<file path="config.mk">
export PLATFORM = asap7
export DESIGN_NAME = decode_stage_hz
export DESIGN_NICKNAME = d
export VERILOG_FILES = /design/src/rtl/decode_stage_hz.sv
export SDC_FILE = /design/constraint.sdc
export NUM_CORES = 1
export LEC_CHECK = 0
export BUFFER_PORTS_ARGS = -buffer_cell BUFx2_ASAP7_75t_R
export CAP_MARGIN = 30
export CORE_AREA = 1 1 27.8 28
export CORNER = WC
export DETAILED_ROUTE_END_ITERATION = 10
export DIE_AREA = 0 0 28.8 29
export PLACE_DENSITY = 0.79
export SLEW_MARGIN = 40
export SYNTH_ARGS = -nofsm -noshare
export SYNTH_HDL_FRONTEND = slang
export SYNTH_SLANG_ARGS = --single-unit
export TNS_END_PERCENT = 30
</file>
<file path="constraint.sdc">
# times in ps, capacitances in fF
create_clock -name clk -period 560 [get_ports clk]
set_input_delay 56 -clock clk [delete_from_list [all_inputs] [get_ports clk]]
set_output_delay 56 -clock clk [all_outputs]
set_load 1 [all_outputs]
</file>
<file path="src/rtl/decode_stage_hz.sv">
// decode_stage_hz: decode stage between IF/ID and execute.
//   Contains the register file (write-through bypass), instruction field
//   decode, immediate sign-extension, the ID/EX pipeline register with
//   hold/flush, load-use hazard detection with automatic bubble insertion,
//   and a saturating count of inserted bubbles.
// Ports:
//   clk, reset                 rising-edge clock, async active-low reset
//   StallE / FlushE            hold ID/EX / load a bubble into ID/EX
//   RegWriteW, RdW, ResultW    writeback port into the register file
//   InstrD, PCD                instruction and its PC in decode
//   *E outputs                 registered ID/EX contents
//   RS1E, RS2E                 source addresses for the forwarding unit
//   LoadUseStallD              combinational; fetch must hold IF/ID
//   BubbleCount                bubbles inserted since reset (saturating)
module decode_stage_hz #(
  parameter int INSTR_W  = 20,
  parameter int DATA_W   = 19,
  parameter int PC_W     = 15,
  parameter int A_W      = 5,
  parameter int NUM_REGS = 19,
  parameter int OP_W     = 5,
  parameter int CNT_W    = 16
) (
  input  logic               clk,
  input  logic               reset,
  input  logic               StallE,
  input  logic               FlushE,
  input  logic               RegWriteW,
  input  logic [A_W-1:0]     RdW,
  input  logic [DATA_W-1:0]  ResultW,
  input  logic [INSTR_W-1:0] InstrD,
  input  logic [PC_W-1:0]    PCD,
  output logic               RegWriteE,
  output logic               MemWriteE,
  output logic               JumpE,
  output logic               ALUSrcE,
  output logic               ResultSrcE,
  output logic               Cant_ByteE,
  output logic               ValidE,
  output logic [1:0]         BranchE,
  output logic [2:0]         ALUControlE,
  output logic [DATA_W-1:0]  RD1E,
  output logic [DATA_W-1:0]  RD2E,
  output logic [DATA_W-1:0]  ImmExtE,
  output logic [PC_W-1:0]    PCE,
  output logic [A_W-1:0]     RDE,
  output logic [A_W-1:0]     RS1E,
  output logic [A_W-1:0]     RS2E,
  output logic               LoadUseStallD,
  output logic [CNT_W-1:0]   BubbleCount
);

  localparam int IMM_W = INSTR_W - OP_W - 2*A_W;
  localparam logic [A_W:0] NREGS = NUM_REGS[A_W:0];

  typedef struct packed {
    logic              reg_write;
    logic              mem_write;
    logic              jump;
    logic              alu_src;
    logic              result_src;
    logic              cant_byte;
    logic              valid;
    logic [1:0]        branch;
    logic [2:0]        alu_ctl;
    logic [DATA_W-1:0] rd1;
    logic [DATA_W-1:0] rd2;
    logic [DATA_W-1:0] imm;
    logic [PC_W-1:0]   pc;
    logic [A_W-1:0]    rd;
    logic [A_W-1:0]    rs1;
    logic [A_W-1:0]    rs2;
  } idex_t;

  logic [DATA_W-1:0] r_regs [NUM_REGS];
  idex_t             r_idex;
  logic [CNT_W-1:0]  r_bcnt;

  logic [OP_W-1:0]   w_op;
  logic [A_W-1:0]    w_rd, w_rs1, w_rs2, w_srcb;
  logic [IMM_W-1:0]  w_imm;
  logic              w_is_store, w_is_branch;
  logic              w_load_use;
  idex_t             w_dec;

  assign w_op  = InstrD[OP_W-1:0];
  assign w_rd  = InstrD[OP_W +: A_W];
  assign w_rs1 = InstrD[OP_W+A_W +: A_W];
  assign w_rs2 = InstrD[OP_W+2*A_W +: A_W];
  assign w_imm = InstrD[INSTR_W-1 : OP_W+2*A_W];

  // Stores and branches carry their second source in the rd field.
  assign w_is_store  = (w_op[4:3] == 2'b10) && (w_op[2:1] == 2'b01);
  assign w_is_branch = (w_op[4:3] == 2'b11) && (w_op[2:0] != 3'd0) && (w_op[2] == 1'b0);
  assign w_srcb      = (w_is_store || w_is_branch) ? w_rd : w_rs2;

  function automatic logic in_range(input logic [A_W-1:0] a);
    return ({1'b0, a} < NREGS);
  endfunction

  // r0 and unimplemented addresses read zero; a same-cycle write wins.
  function automatic logic [DATA_W-1:0] rf_read(input logic [A_W-1:0] a);
    logic [DATA_W-1:0] d;
    d = '0;
    if (a != '0 && in_range(a)) begin
      if (RegWriteW && RdW == a) d = ResultW;
      else                       d = r_regs[a];
    end
    return d;
  endfunction

  always_ff @(posedge clk or negedge reset) begin
    if (!reset) begin
      for (int i = 0; i < NUM_REGS; i++) r_regs[i] <= '0;
    end else if (RegWriteW && RdW != '0 && in_range(RdW)) begin
      r_regs[RdW] <= ResultW;
    end
  end

  always_comb begin
    w_dec       = '0;
    w_dec.valid = 1'b1;
    w_dec.rd1   = rf_read(w_rs1);
    w_dec.rd2   = rf_read(w_srcb);
    w_dec.imm   = {{(DATA_W-IMM_W){w_imm[IMM_W-1]}}, w_imm};
    w_dec.pc    = PCD;
    w_dec.rd    = w_rd;
    w_dec.rs1   = w_rs1;
    w_dec.rs2   = w_srcb;
    case (w_op[4:3])
      2'b00: begin
        w_dec.reg_write = 1'b1;
        w_dec.alu_ctl   = w_op[2:0];
      end
      2'b01: begin
        w_dec.reg_write = 1'b1;
        w_dec.alu_src   = 1'b1;
        w_dec.alu_ctl   = w_op[2:0];
      end
      2'b10: begin
        case (w_op[2:0])
          3'b000: begin w_dec.alu_src = 1'b1; w_dec.reg_write = 1'b1; w_dec.result_src = 1'b1; end
          3'b001: begin w_dec.alu_src = 1'b1; w_dec.reg_write = 1'b1; w_dec.result_src = 1'b1;
                        w_dec.cant_byte = 1'b1; end
          3'b010: begin w_dec.alu_src = 1'b1; w_dec.mem_write = 1'b1; end
          3'b011: begin w_dec.alu_src = 1'b1; w_dec.mem_write = 1'b1; w_dec.cant_byte = 1'b1; end
          default: ;
        endcase
      end
      default: begin
        case (w_op[2:0])
          3'b000: begin w_dec.jump = 1'b1; w_dec.alu_src = 1'b1; end
          3'b001, 3'b010, 3'b011: begin
            w_dec.branch  = w_op[1:0];
            w_dec.alu_ctl = 3'b001;
          end
          default: ;
        endcase
      end
    endcase
  end

  // A load in execute whose destination feeds this instruction.
  assign w_load_use = r_idex.valid & r_idex.result_src & r_idex.reg_write &
                      (r_idex.rd != '0) & ((r_idex.rd == w_rs1) | (r_idex.rd == w_srcb));

  always_ff @(posedge clk or negedge reset) begin
    if (!reset) begin
      r_idex <= '0;
      r_bcnt <= '0;
    end else if (FlushE || (!StallE && w_load_use)) begin
      r_idex <= '0;
      if (r_bcnt != '1) r_bcnt <= r_bcnt + 1'b1;
    end else if (!StallE) begin
      r_idex <= w_dec;
    end
  end

  assign RegWriteE     = r_idex.reg_write;
  assign MemWriteE     = r_idex.mem_write;
  assign JumpE         = r_idex.jump;
  assign ALUSrcE       = r_idex.alu_src;
  assign ResultSrcE    = r_idex.result_src;
  assign Cant_ByteE    = r_idex.cant_byte;
  assign ValidE        = r_idex.valid;
  assign BranchE       = r_idex.branch;
  assign ALUControlE   = r_idex.alu_ctl;
  assign RD1E          = r_idex.rd1;
  assign RD2E          = r_idex.rd2;
  assign ImmExtE       = r_idex.imm;
  assign PCE           = r_idex.pc;
  assign RDE           = r_idex.rd;
  assign RS1E          = r_idex.rs1;
  assign RS2E          = r_idex.rs2;
  assign LoadUseStallD = w_load_use;
  assign BubbleCount   = r_bcnt;

endmodule
</file>
# == After elaboration in Yosys (flattened, before gate mapping) ==
# Cells that the tools add are included.
# word_totals
regBits,476
output_inout_bits,116
elab_cells,124
# op_classes
addsub,1
magnitude_cmp,7
eq_ne,13
mux,29
n_bitwise,9
reduce_logical,29
# ops
cell,n
$bwmux 361,1
$mux 99,2
$bmux 19 s5,2
$mux 19,9
$demux 19 s5,1
$eq 5x5->1,4
$reduce_bool 5->1,4
$ge 6x6->1 const B,3
$not 5->6,3
$add 16x1->16 const B,1
$ne 16x16->1 const B,1
$lt 5x5->1 const B,3
$logic_and 1x1->1,11
$mux 5,2
$reduce_or 2->1,4
$eq 3x2->1 const B,2
$lt 6x1->1 const B,1
$mux 1,6
$mux 2,3
$pmux 3 s2,1
$reduce_or 3->1,2
$and 1x1->1,4
$eq 2x1->1 const B,2
$eq 2x2->1 const B,2
13 further kinds,14

# == Depth between registers and ports, before layout ==
# Gate-level depths: netlist of the first run.
# logic_depth
ltp_word,13
mapped_depth,13
ltp_nobuf,8

# == Worst setup path after synthesis of the first run ==
# Ideal clock, no wire load.
# synth_timing
path_kind,in2reg
from,input InstrD[2]
to,register r_idex (netlist bit RD1E[10])
setup_time_ps,10.9
arrival_time_ps,585.4
required_ps,549.1
slack_ps,-36.3
path_stages,13
path_cell_list,BUFx3 INVx2 AND4x1 BUFx3 OR3x1 AND4x1 AO31x2 AOI211x1 OA211x2 BUFx6f BUFx6f AO32x1 BUFx3
# synth_via
elab_chain_len,11
elab_cells_between_ends,15
# synth_rtl
element,line_no,text
"start, declared",31,"input logic [INSTR_W-1:0] InstrD,"
$reduce_bool 3->1,94,assign w_is_branch = (w_op[4:3] == 2'b11) && (w_op[2:0] != 3'd0) && (w_op[2] == 1'b0);
$logic_and 1x1->1 (2 in a row),94,
$logic_or 1x1->1 *,95,assign w_srcb = (w_is_store || w_is_branch) ? w_rd : w_rs2;
$mux 5 *,95,
$eq 5x5->1 *,165,(r_idex.rd != '0) & ((r_idex.rd == w_rs1) | (r_idex.rd == w_srcb));
$or 1x1->1 *,165,
$and 1x1->1 *,165,
$logic_and 1x1->1 *,171,end else if (FlushE || (!StallE && w_load_use)) begin
$logic_or 1x1->1 *,171,
$ne 2x1->1 (no source line) / $mux 99 (equally long branches),--,
"end signal, assigned",175,r_idex <= w_dec;
"end, declared",76,idex_t r_idex;
# Every way passes the cells marked *; elsewhere a longest branch is shown, timed or not.
# A chain may end at the register's enable or synchronous reset.

# == Worst setup path in the final report of the first run ==
# layout_timing
from,register r_idex (netlist bit RDE[2])
to,register r_idex (netlist bit RD1E[12])
# layout_via
elab_chain_len,6
elab_cells_between_ends,10
# layout_rtl
element,line_no
$eq 5x5->1 / $reduce_bool 5->1 (equally long branches),165
$or 1x1->1 / $and 1x1->1 (equally long branches),"165, 164"
$and 1x1->1 *,165
$logic_and 1x1->1 *,171
$logic_or 1x1->1 *,171
$ne 2x1->1 (no source line) / $mux 99 (equally long branches),--
# Marks and branches as above.

==> results.json, run 1 <==
{
  "outcome": "finished, final reports clean",
  "max_clock_freq_ghz": 1.79,
  "cts-htree-levels": 1,
  "root_buffer": "BUFx8",
  "clockBufferDepth": 3,
  "path_cells": "BUFx3 > BUFx2 > OR3x1 > AND4x1 > AO31x2 > BUFx2 > AOI211x1 > OA211x2 > AO32x1",
  "gr-total-overflow": 0,
  "cp-start-kind": "flip-flop",
  "first_global_vias": 27500,
  "syn_inst": 3046,
  "grtUsageTotal": 0.144,
  "grt_pass1_wl_um": 15400,
  "ys_types": 38,
  "slowest_delay_ps": 103,
  "dp.final_hpwl_um": 7110,
  "cap_violations": 0,
  "slew_headroom": 0.421,
  "io_pins": 180,
  "clkTransAtPathRegs_ps": 27,
  "fin_skew_ps": 16.7,
  "final_nets": 3728,
  "drt_wl_total_um": 10400,
  "power.sequential.fraction": 0.435,
  "portBuffers": 179,
  "firstDrtPassIters": 7,
  "dieArea_um2": 835,
  "cpLargestDelayFamily": "compound AO/OA/AOI/OAI gates",
  "irDropWorstVdd_v": 0.00416,
  "initial_utilization": 0.556,
  "setup_tns_ps": 0,
  "drt-vias-per-instance": 7.95,
  "setup-violations-final": 0,
  "rsz0062_at_grt": "yes",
  "clk_latency_ps": 144,
  "swShare": 0.327,
  "routabilityCongestion": 0.613,
  "regArea_um2": 168,
  "worstMarginPinSlew_ps": 185,
  "syn-cell-area_um2": 397,
  "power.switching_uw": 754,
  "worstPathArrival_ps": 660,
  "die_x_um": 28.8,
  "core_um2": 714,
  "wl_m2_um": 3100,
  "hold_ws_ps": 8.65,
  "routedWlPerCell_um": 2.63,
  "drcViolationCount": 0,
  "num_vias": 31300,
  "setup.worst_path.end_class": "flip-flop",
  "final_core_util": 0.635,
  "cts_buffers": 26,
  "crit_fanout": 19,
  "syn2layout_area_growth_pct": 14.3,
  "drt-initial-drc-count": 774,
  "num_rows": 99,
  "avgSynthCellArea_um2": 0.130,
  "slowest_stage": "DFFASRHQNx1",
  "multiInputGateArea_um2": 188,
  "hold_violations": 0,
  "drive_above_1_share": 0.276,
  "timing.final.crit_share": 0.999,
  "path_class": "flip-flop to flip-flop",
  "crit_buf_inv": 3,
  "ant_nets": 0,
  "p_int_mw": 1.55,
  "required_ps": 661,
  "clkPwrFrac": 0.246,
  "p_per_area_nw_per_um2": 5090,
  "yosysWarnings": 1,
  "antennaDiodeCount": 0,
  "post-route-min-period_ps": 560,
  "die_h_um": 29,
  "synth_seq_cells": 443,
  "grt_max_degree": 82,
  "wl_m3_um": 5150,
  "leakage_nw": 4340,
  "slew_viol_final": 0,
  "pwr-share-comb": 0.319,
  "hold_path.class": "input port to flip-flop",
  "fillers": 3657,
  "clock_sinks": 443,
  "cts_tree": "done",
  "wl_m4_um": 1810,
  "synth-seq-area-share": 0.423,
  "path_common_cell": "BUFx2"
}
==> worst paths after layout <==
path / start / endpoint / slack (ps) / depth (start not counted)
setup reg to reg: RDE[2]$_DFFE_PN0P_ / RD1E[12]$_DFFE_PN0P_ / 0.4 / 9
setup / recovery: RDE[2]$_DFFE_PN0P_ / RD1E[12]$_DFFE_PN0P_ / 0.4 / 9
hold reg to reg: BubbleCount[15]$_DFFE_PN0P_ / BubbleCount[15]$_DFFE_PN0P_ / 88 / 1
hold / removal: InstrD[19] / ImmExtE[17]$_DFFE_PN0P_ / 9 / 4
min in group asynchronous: reset / BubbleCount[5]$_DFFE_PN0P_ / 28 / 5
max in group asynchronous: reset / r_regs[261]$_DFFE_PN0P_ / 375 / 7
==> cells by family after synthesis <==
family                 share of synthesized area
flip-flops                                 0.423
buffers and inverters                      0.104
XOR/XNOR                                  0.0102
other                                   0.000110
AO/OA/AOI/OAI                              0.249
AND/OR/NAND/NOR                            0.213
==> metrics by stage <==
| step | power, mW | instance area [um2] | setup slack [ps] | instances |
|---|---|---|---|---|
| after floorplan | 1.59 | 417 | -14.8 | 3488 |
| after global placement | 1.71 | 430 | -35.5 | 3750 |
| after detailed placement | 1.72 | 432 | -38.3 | 3759 |
| after CTS | 2.29 | 452 | 0.316 | 3921 |
| after global routing | 2.38 | 454 | -3.73 | 3930 |
| final | 2.31 | 454 | 0.415 | 3930 |
==> placed cells by master (no fill, tap or decap), types with 37 or more instances in the layout <==
master and n:
INVx1 298, AO21x1 449, NAND2x1 268, NOR2x1 342, AND2x2 74, BUFx2 390, BUFx6f 65, OR3x1 119
BUFx3 41, OR2x2 39, OA21x2 108, TIEHIx1 443, DFFASRHQNx1 443, OA211x2 149, AND3x1 37, AO32x1 103
==> synthesized netlist by cell type, drive strengths merged <==
master	instances	area, um2
AO21	449	39.3
DFFASRHQN	443	168
BUF	376	28.2
NOR2	342	29.9
INV	302	13.2
NAND2	270	23.7
OA211	149	17.4
OR3	120	10.5
OA21	107	10.9
AO32	103	12.0
AND2	75	6.56
OR2	39	3.41
AND3	38	3.34
OAI21	35	4.08
AND4	32	3.27
AOI21	31	3.62
OR4	30	3.06
AO33	19	2.77
OA222	19	3.32
OAI22	18	2.62
XNOR2	15	2.43
XOR2	10	1.60
AO221	6	0.875
OA31	4	0.875
AND5	3	0.350
AO31	3	0.700
AOI211	2	0.350
NOR3	2	0.321
OR5	2	0.233
AOI22	1	0.146
TIEHI	1	0.0437
==> worst min-delay path: cells and delay by family <==
family	cells	cell delay (ps)
AOI/OAI and AO/OA	1	29
buffers and inverters	3	90
==> repair_timing <==
item / in CTS / in global routing
setup buffers: 5 / 1
pin swaps: 1 / 6
setup endpoints to repair: 4 / 20
endpoints found under the hold margin: 433 / 4
hold buffers: 111 / 1
cloned: 0 / 1
==> power groups by stage <==
stage,Combinational [mW],Clock [mW],Sequential (mW)
floorplan,0.596,0,0.994
global placement,0.698,0,1.01
detailed placement,0.710,0,1.01
CTS,0.724,0.568,1.00
global route,0.770,0.593,1.01
finish,0.737,0.568,1.00
==> flip-flops by register name, indices dropped and copies added, names as in the netlist, 2 cells and up <==
signal,cells
BubbleCount,16
RS2E,5
RD1E,19
ImmExtE,5
r_regs,342
RD2E,19
RS1E,5
PCE,15
ALUControlE,3
RDE,5
BranchE,2
==> routing by layer <==
metal / GRT usage / part of all wire / vias to the layer above
M2: 0.335 / 0.30 / 16900
M5: 0.0221 / 0.028 / 6
M1: - / - / 11000
M4: 0.0441 / 0.17 / 321
M7: 0 / 0 / -
M6: 0 / 0.00019 / 0
M3: 0.305 / 0.50 / 3008
==> final cells by class <==
class / instances / share of cell area
Sequential cell: 443 / 0.370
Clock buffer: 37 / 0.0218
Clock inverter: 9 / 0.00363
Tie cell: 443 / 0.0427
Timing Repair Buffer: 523 / 0.102
Multi-Input combinational cell: 1925 / 0.414
Tap cell: 248 / 0.0159
Inverter: 302 / 0.0293
No activity file was read; power rests on OpenSTA's default activity.
==> inputs of run 2 (changes only) <==
Settings changed: CELL_PAD_IN_SITES_DETAIL_PLACEMENT set to 1, CELL_PAD_IN_SITES_GLOBAL_PLACEMENT set to 2, CORE_AREA 1 1 27.8 28 to 1 1 33.9 34.1, DIE_AREA 0 0 28.8 29 to 0 0 34.9 35.1, PLACE_DENSITY 0.79 to not set, PLACE_DENSITY_LB_ADDON set to 0.1.
==> run 2 against run 1 <==
Against the previous run: total power is 3.3% higher; via count is 2.8% higher; critical path type unchanged; die area is 47% higher; clock power is 9.7% higher; cell count is 2.4% higher; non-clock buffer count is 27 higher.
==> results.json, run 2 (synthesis results as in run 1) <==
{
  "outcome": "finished, final reports clean",
  "r2r-start": "BubbleCount[0]$_DFFE_PN0P_",
  "dp.final_hpwl_um": 8940,
  "hold_violations": 0,
  "cap_violations": 0,
  "setup.worst_path.end_class": "flip-flop",
  "max_clock_freq_ghz": 1.83,
  "slowest_stage": "DFFASRHQNx1",
  "post_dp_cell_area_um2": 434,
  "io_pins": 180,
  "ant_nets": 0,
  "path_cells": "OR4x1 > OR4x1 > OR3x1 > OR3x1 > OR3x1 > OA21x2 > AND3x1 > BUFx2 > NOR2x1",
  "crit_path_start": "BubbleCount[0]$_DFFE_PN0P_",
  "clkTransAtPathRegs_ps": 24,
  "dieArea_um2": 1220,
  "drt_wl_total_um": 12900,
  "grt_max_degree": 57,
  "fin_skew_ps": 16.7,
  "grtUsageTotal": 0.123,
  "die_x_um": 34.9,
  "final_common_cell": "AO21x1",
  "reg2reg_setup_slack_ps": 13,
  "clockBufferDepth": 3,
  "top_register": "r_regs",
  "dp.cells": 3826,
  "required_ps": 685,
  "crit_fanout": 7,
  "initial_utilization": 0.367,
  "gr-total-overflow": 0,
  "irDropWorstVdd_v": 0.00536,
  "setup_slack_ps": 12.6,
  "path_class": "flip-flop to flip-flop",
  "rsz0062_at_grt": "yes",
  "r2r_end": "BubbleCount[4]$_DFFE_PN0P_",
  "cts_tree": "done",
  "path_common_cell": "OR3x1",
  "final_cell_mix": "449 x AO21x1, 443 x DFFASRHQNx1, 443 x TIEHIx1",
  "p_per_area_nw_per_um2": 5210,
  "portBuffers": 179,
  "fin_area_um2": 458,
  "clk_latency_ps": 153,
  "cts_buffers": 30,
  "critical_path.endpoint": "BubbleCount[4]$_DFFE_PN0P_",
  "fin_cells": 4025,
  "drt-initial-drc-count": 836,
  "drt-vias-per-instance": 7.98,
  "root_buffer": "BUFx8",
  "leakage_nw": 4400,
  "slew_viol_final": 0,
  "dp_slack_ps": -59.0,
  "timing.final.crit_share": 0.978,
  "setup-violations-final": 0,
  "final_nets": 3759,
  "cp-start-kind": "flip-flop",
  "worstPathArrival_ps": 673,
  "routabilityCongestion": 0.596,
  "drcViolationCount": 0,
  "die_h_um": 35.1,
  "slowest_delay_ps": 95,
  "core_um2": 1080,
  "cts-htree-levels": 1,
  "grt_pass1_wl_um": 18500,
  "clock_sinks": 443,
  "worstMarginPinSlew_ps": 181,
  "slew_headroom": 0.434,
  "reg2regPathDepth": 9,
  "firstDrtPassIters": 4,
  "num_rows": 122,
  "hold_path.class": "input port to flip-flop",
  "num_vias": 32100,
  "routedWlPerCell_um": 3.20,
  "finalPower_mw": 2.39,
  "post-route-min-period_ps": 547,
  "syn2layout_area_growth_pct": 15.4,
  "drive_above_1_share": 0.284,
  "largest_reg_flops": 342,
  "antennaDiodeCount": 0,
  "first_global_vias": 28900
}
-- run 2: changes by cell type in the layout (fill, tap and decap cells not counted), moves of 3 or more --
| cell | delta |
|---|---|
| CKINVDCx6p67 | -3 |
| BUFx6f | +12 |
| BUFx3 | +5 |
| INVx3 | +6 |
| BUFx2 | +17 |
-- run 2: per-layer routing --
metal  wire length (um)  share of wire  GRT usage
M2                 5220           0.41      0.300
M3                 6240           0.48      0.253
M4                 1170          0.091     0.0287
M5                  254          0.020     0.0155
M6                    0              0          0
M7                    0              0          0
-- run 2: stage by stage --
stage	setup TNS [ps]	util	hold slack, ps
3_5_place_dp	-3896	0.402	88.4
2_1_floorplan	-410	-	27.8
4_1_cts	0	0.422	0.148
3_3_place_gp	-3768	0.401	85.7
5_1_grt	-6.43	0.424	0.431
6_report	0	0.424	10.2
-- run 2: repair_timing --
action,in CTS,in global routing
setup endpoints to repair,14,18
hold endpoints to repair,441,7
pin swaps,3,9
gates cloned,1,0
hold buffers,127,1
setup buffers,5,6
-- run 2: critical path: cells and delay by family (launching register included) --
| kind | cells | cell delay (ps) |
|---|---|---|
| and+or+nand+nor | 7 | 345 |
| DFF | 1 | 95 |
| AOI/OAI and AO/OA | 1 | 46 |
| buffers and inverters | 1 | 32 |
-- run 2: report_power, final --
part | switching (mW) | internal, mW
registers | 0.158 | 0.847
clock network | 0.288 | 0.334
logic | 0.344 | 0.410
total | 0.791 | 1.59
-- run 2: worst min path at each step --
stage | start | end | slack (ps) | depth (start not counted)
after global routing | PCD[7] | PCE[7]$_DFFE_PN0P_ | 0.4 | 5
after global placement | BubbleCount[15]$_DFFE_PN0P_ | BubbleCount[15]$_DFFE_PN0P_ | 86 | 1
after CTS | ResultW[3] | r_regs[41]$_DFFE_PN0P_ | 0.1 | 3
final | ResultW[3] | r_regs[3]$_DFFE_PN0P_ | 10 | 3
after floorplan | reset | ALUControlE[0]$_DFFE_PN0P_ | 28 | 0
after detailed placement | BubbleCount[15]$_DFFE_PN0P_ | BubbleCount[15]$_DFFE_PN0P_ | 88 | 1
-- run 2: cell type report --
| cell class | instances | area, um2 |
|---|---|---|
| clock buffers | 41 | 11.0 |
| tie cells | 443 | 19.4 |
| fillers | 6861 | 623 |
| well taps | 306 | 8.92 |
| flip-flops and latches | 443 | 168 |
| inverters | 302 | 13.3 |
| multi-input cells | 1925 | 188 |
| clock inverters | 15 | 1.33 |
| repair buffers | 550 | 48.2 |
==> inputs of run 3 (changes only) <==
Settings changed: BUFFER_PORTS_ARGS -buffer_cell BUFx2_ASAP7_75t_R to -buffer_cell BUFx3_ASAP7_75t_R.
==> run 3 against run 2 <==
Against the previous run: core utilization rose by 0.67 points; largest cell class unchanged; highest routed layer unchanged; global-route usage rose by 0.28 points; die area did not move.
==> results.json, run 3 (synthesis results as in run 1) <==
{
  "grtUsageTotal": 0.125,
  "final_cell_mix": "449 x AO21x1, 443 x DFFASRHQNx1, 443 x TIEHIx1",
  "portBuffers": 179,
  "fin_cells": 4061,
  "setup.worst_path.end_class": "flip-flop",
  "grt_pass1_wl_um": 18800,
  "die_h_um": 35.1,
  "grt_max_degree": 68,
  "setup_slack_ps": 6.34,
  "num_rows": 122,
  "die_x_um": 34.9,
  "post-route-min-period_ps": 554,
  "top_register": "r_regs",
  "drt-initial-drc-count": 738,
  "required_ps": 679,
  "first_global_vias": 28800,
  "max_clock_freq_ghz": 1.81,
  "dp_slack_ps": -56.5,
  "slew_viol_final": 0,
  "outcome": "finished, final reports clean",
  "gr-total-overflow": 0,
  "fin_skew_ps": 16.3,
  "timing.final.crit_share": 0.989,
  "firstDrtPassIters": 5,
  "routedWlPerCell_um": 3.24,
  "antennaDiodeCount": 0,
  "finalPower_mw": 2.43,
  "hold_violations": 0,
  "ant_nets": 0,
  "leakage_nw": 4580,
  "path_class": "flip-flop to flip-flop",
  "drcViolationCount": 0,
  "initial_utilization": 0.367,
  "crit_fanout": 7,
  "rsz0062_at_grt": "yes",
  "fin_area_um2": 465,
  "irDropWorstVdd_v": 0.00356,
  "dp.final_hpwl_um": 8940,
  "clock_sinks": 443,
  "io_pins": 180,
  "fillers": 6850,
  "final_common_cell": "AO21x1",
  "worstMarginPinSlew_ps": 196,
  "cp-start-kind": "flip-flop",
  "drt-vias-per-instance": 7.95,
  "core_um2": 1080,
  "clk_latency_ps": 153,
  "cts-htree-levels": 1,
  "slew_headroom": 0.388,
  "dieArea_um2": 1220,
  "worstPathArrival_ps": 673,
  "hold_path.class": "input port to flip-flop",
  "p_per_area_nw_per_um2": 5220,
  "drt_wl_total_um": 13200,
  "cap_violations": 0,
  "clkTransAtPathRegs_ps": 26,
  "setup-violations-final": 0,
  "syn2layout_area_growth_pct": 17.2,
  "cts_buffers": 30,
  "final_nets": 3796,
  "num_vias": 32300,
  "dp.cells": 3806,
  "drive_above_1_share": 0.292,
  "post_dp_cell_area_um2": 436,
  "clockBufferDepth": 3,
  "largest_reg_flops": 342,
  "routabilityCongestion": 0.590,
  "cts_tree": "done",
  "root_buffer": "BUFx8"
}
## run 3: path summary, 6_finish.rpt
check                                              end  slack [ps]                         from  cells past startpoint
max reg2reg                 BubbleCount[0]$_DFFE_PN0P_           6   BubbleCount[2]$_DFFE_PN0P_                      8
max                         BubbleCount[0]$_DFFE_PN0P_           6   BubbleCount[2]$_DFFE_PN0P_                      8
min in group asynchronous         RD1E[12]$_DFFE_PN0P_          19                        reset                      5
min                            r_regs[190]$_DFFE_PN0P_          10                   ResultW[0]                      4
max in group asynchronous  BubbleCount[15]$_DFFE_PN0P_         326                        reset                      8
min reg2reg                BubbleCount[15]$_DFFE_PN0P_          91  BubbleCount[15]$_DFFE_PN0P_                      1
## run 3: metrics by stage
| step | TNS, ps | hold slack [ps] | utilization |
|---|---|---|---|
| 5_1_grt | -80.7 | 0.0919 | 0.430 |
| 3_3_place_gp | -2264 | 72.6 | 0.401 |
| 4_1_cts | -5.16 | 2.59 | 0.428 |
| 2_1_floorplan | -410 | 27.8 | - |
| 3_5_place_dp | -2662 | 72.4 | 0.403 |
| 6_report | 0 | 9.77 | 0.430 |
## run 3: timing repair
item                       4_1_cts  5_1_grt
hold buffers                   179        0
hold endpoints to repair       495        0
pin swaps                        4        6
gates cloned                     1        0
setup buffers                   10        3
setup endpoints to repair       13       37
## run 3: worst max-delay path, stage by stage (launching register included)
cell,delay (ps)
DFFASRHQNx1,94
OR4x1,67
OR4x1,62
OR3x1,55
OR3x1,53
OR3x1,56
OA21x2,45
BUFx2,41
XNOR2x2,43
## run 3: area by class of cell
| class | count | area (um2) | share of cell area |
|---|---|---|---|
| Clock buffer | 46 | 12.3 | 0.0263 |
| Clock inverter | 9 | 0.787 | 0.00169 |
| Inverter | 302 | 13.3 | 0.0286 |
| Multi-Input combinational cell | 1925 | 188 | 0.404 |
| Sequential cell | 443 | 168 | 0.361 |
| Tap cell | 306 | 8.92 | 0.0192 |
| Tie cell | 443 | 19.4 | 0.0416 |
| Timing Repair Buffer | 587 | 54.7 | 0.117 |
## run 3: per-layer routing
layer	track usage	wire, um	vias to the layer above
M1	-	-	11200
M2	0.314	5430	19100
M3	0.257	6350	1827
M4	0.0226	1090	238
M5	0.0178	290	0
M6	0	0	0
M7	0	0	-
## run 3: report_power, final
group | internal (mW) | switching, mW | total [mW] | leakage [nW]
Combinational | 0.422 | 0.346 | 0.771 | 3210
Clock | 0.368 | 0.285 | 0.653 | 275
Sequential | 0.847 | 0.159 | 1.01 | 1100
Total | 1.64 | 0.790 | 2.43 | 4580
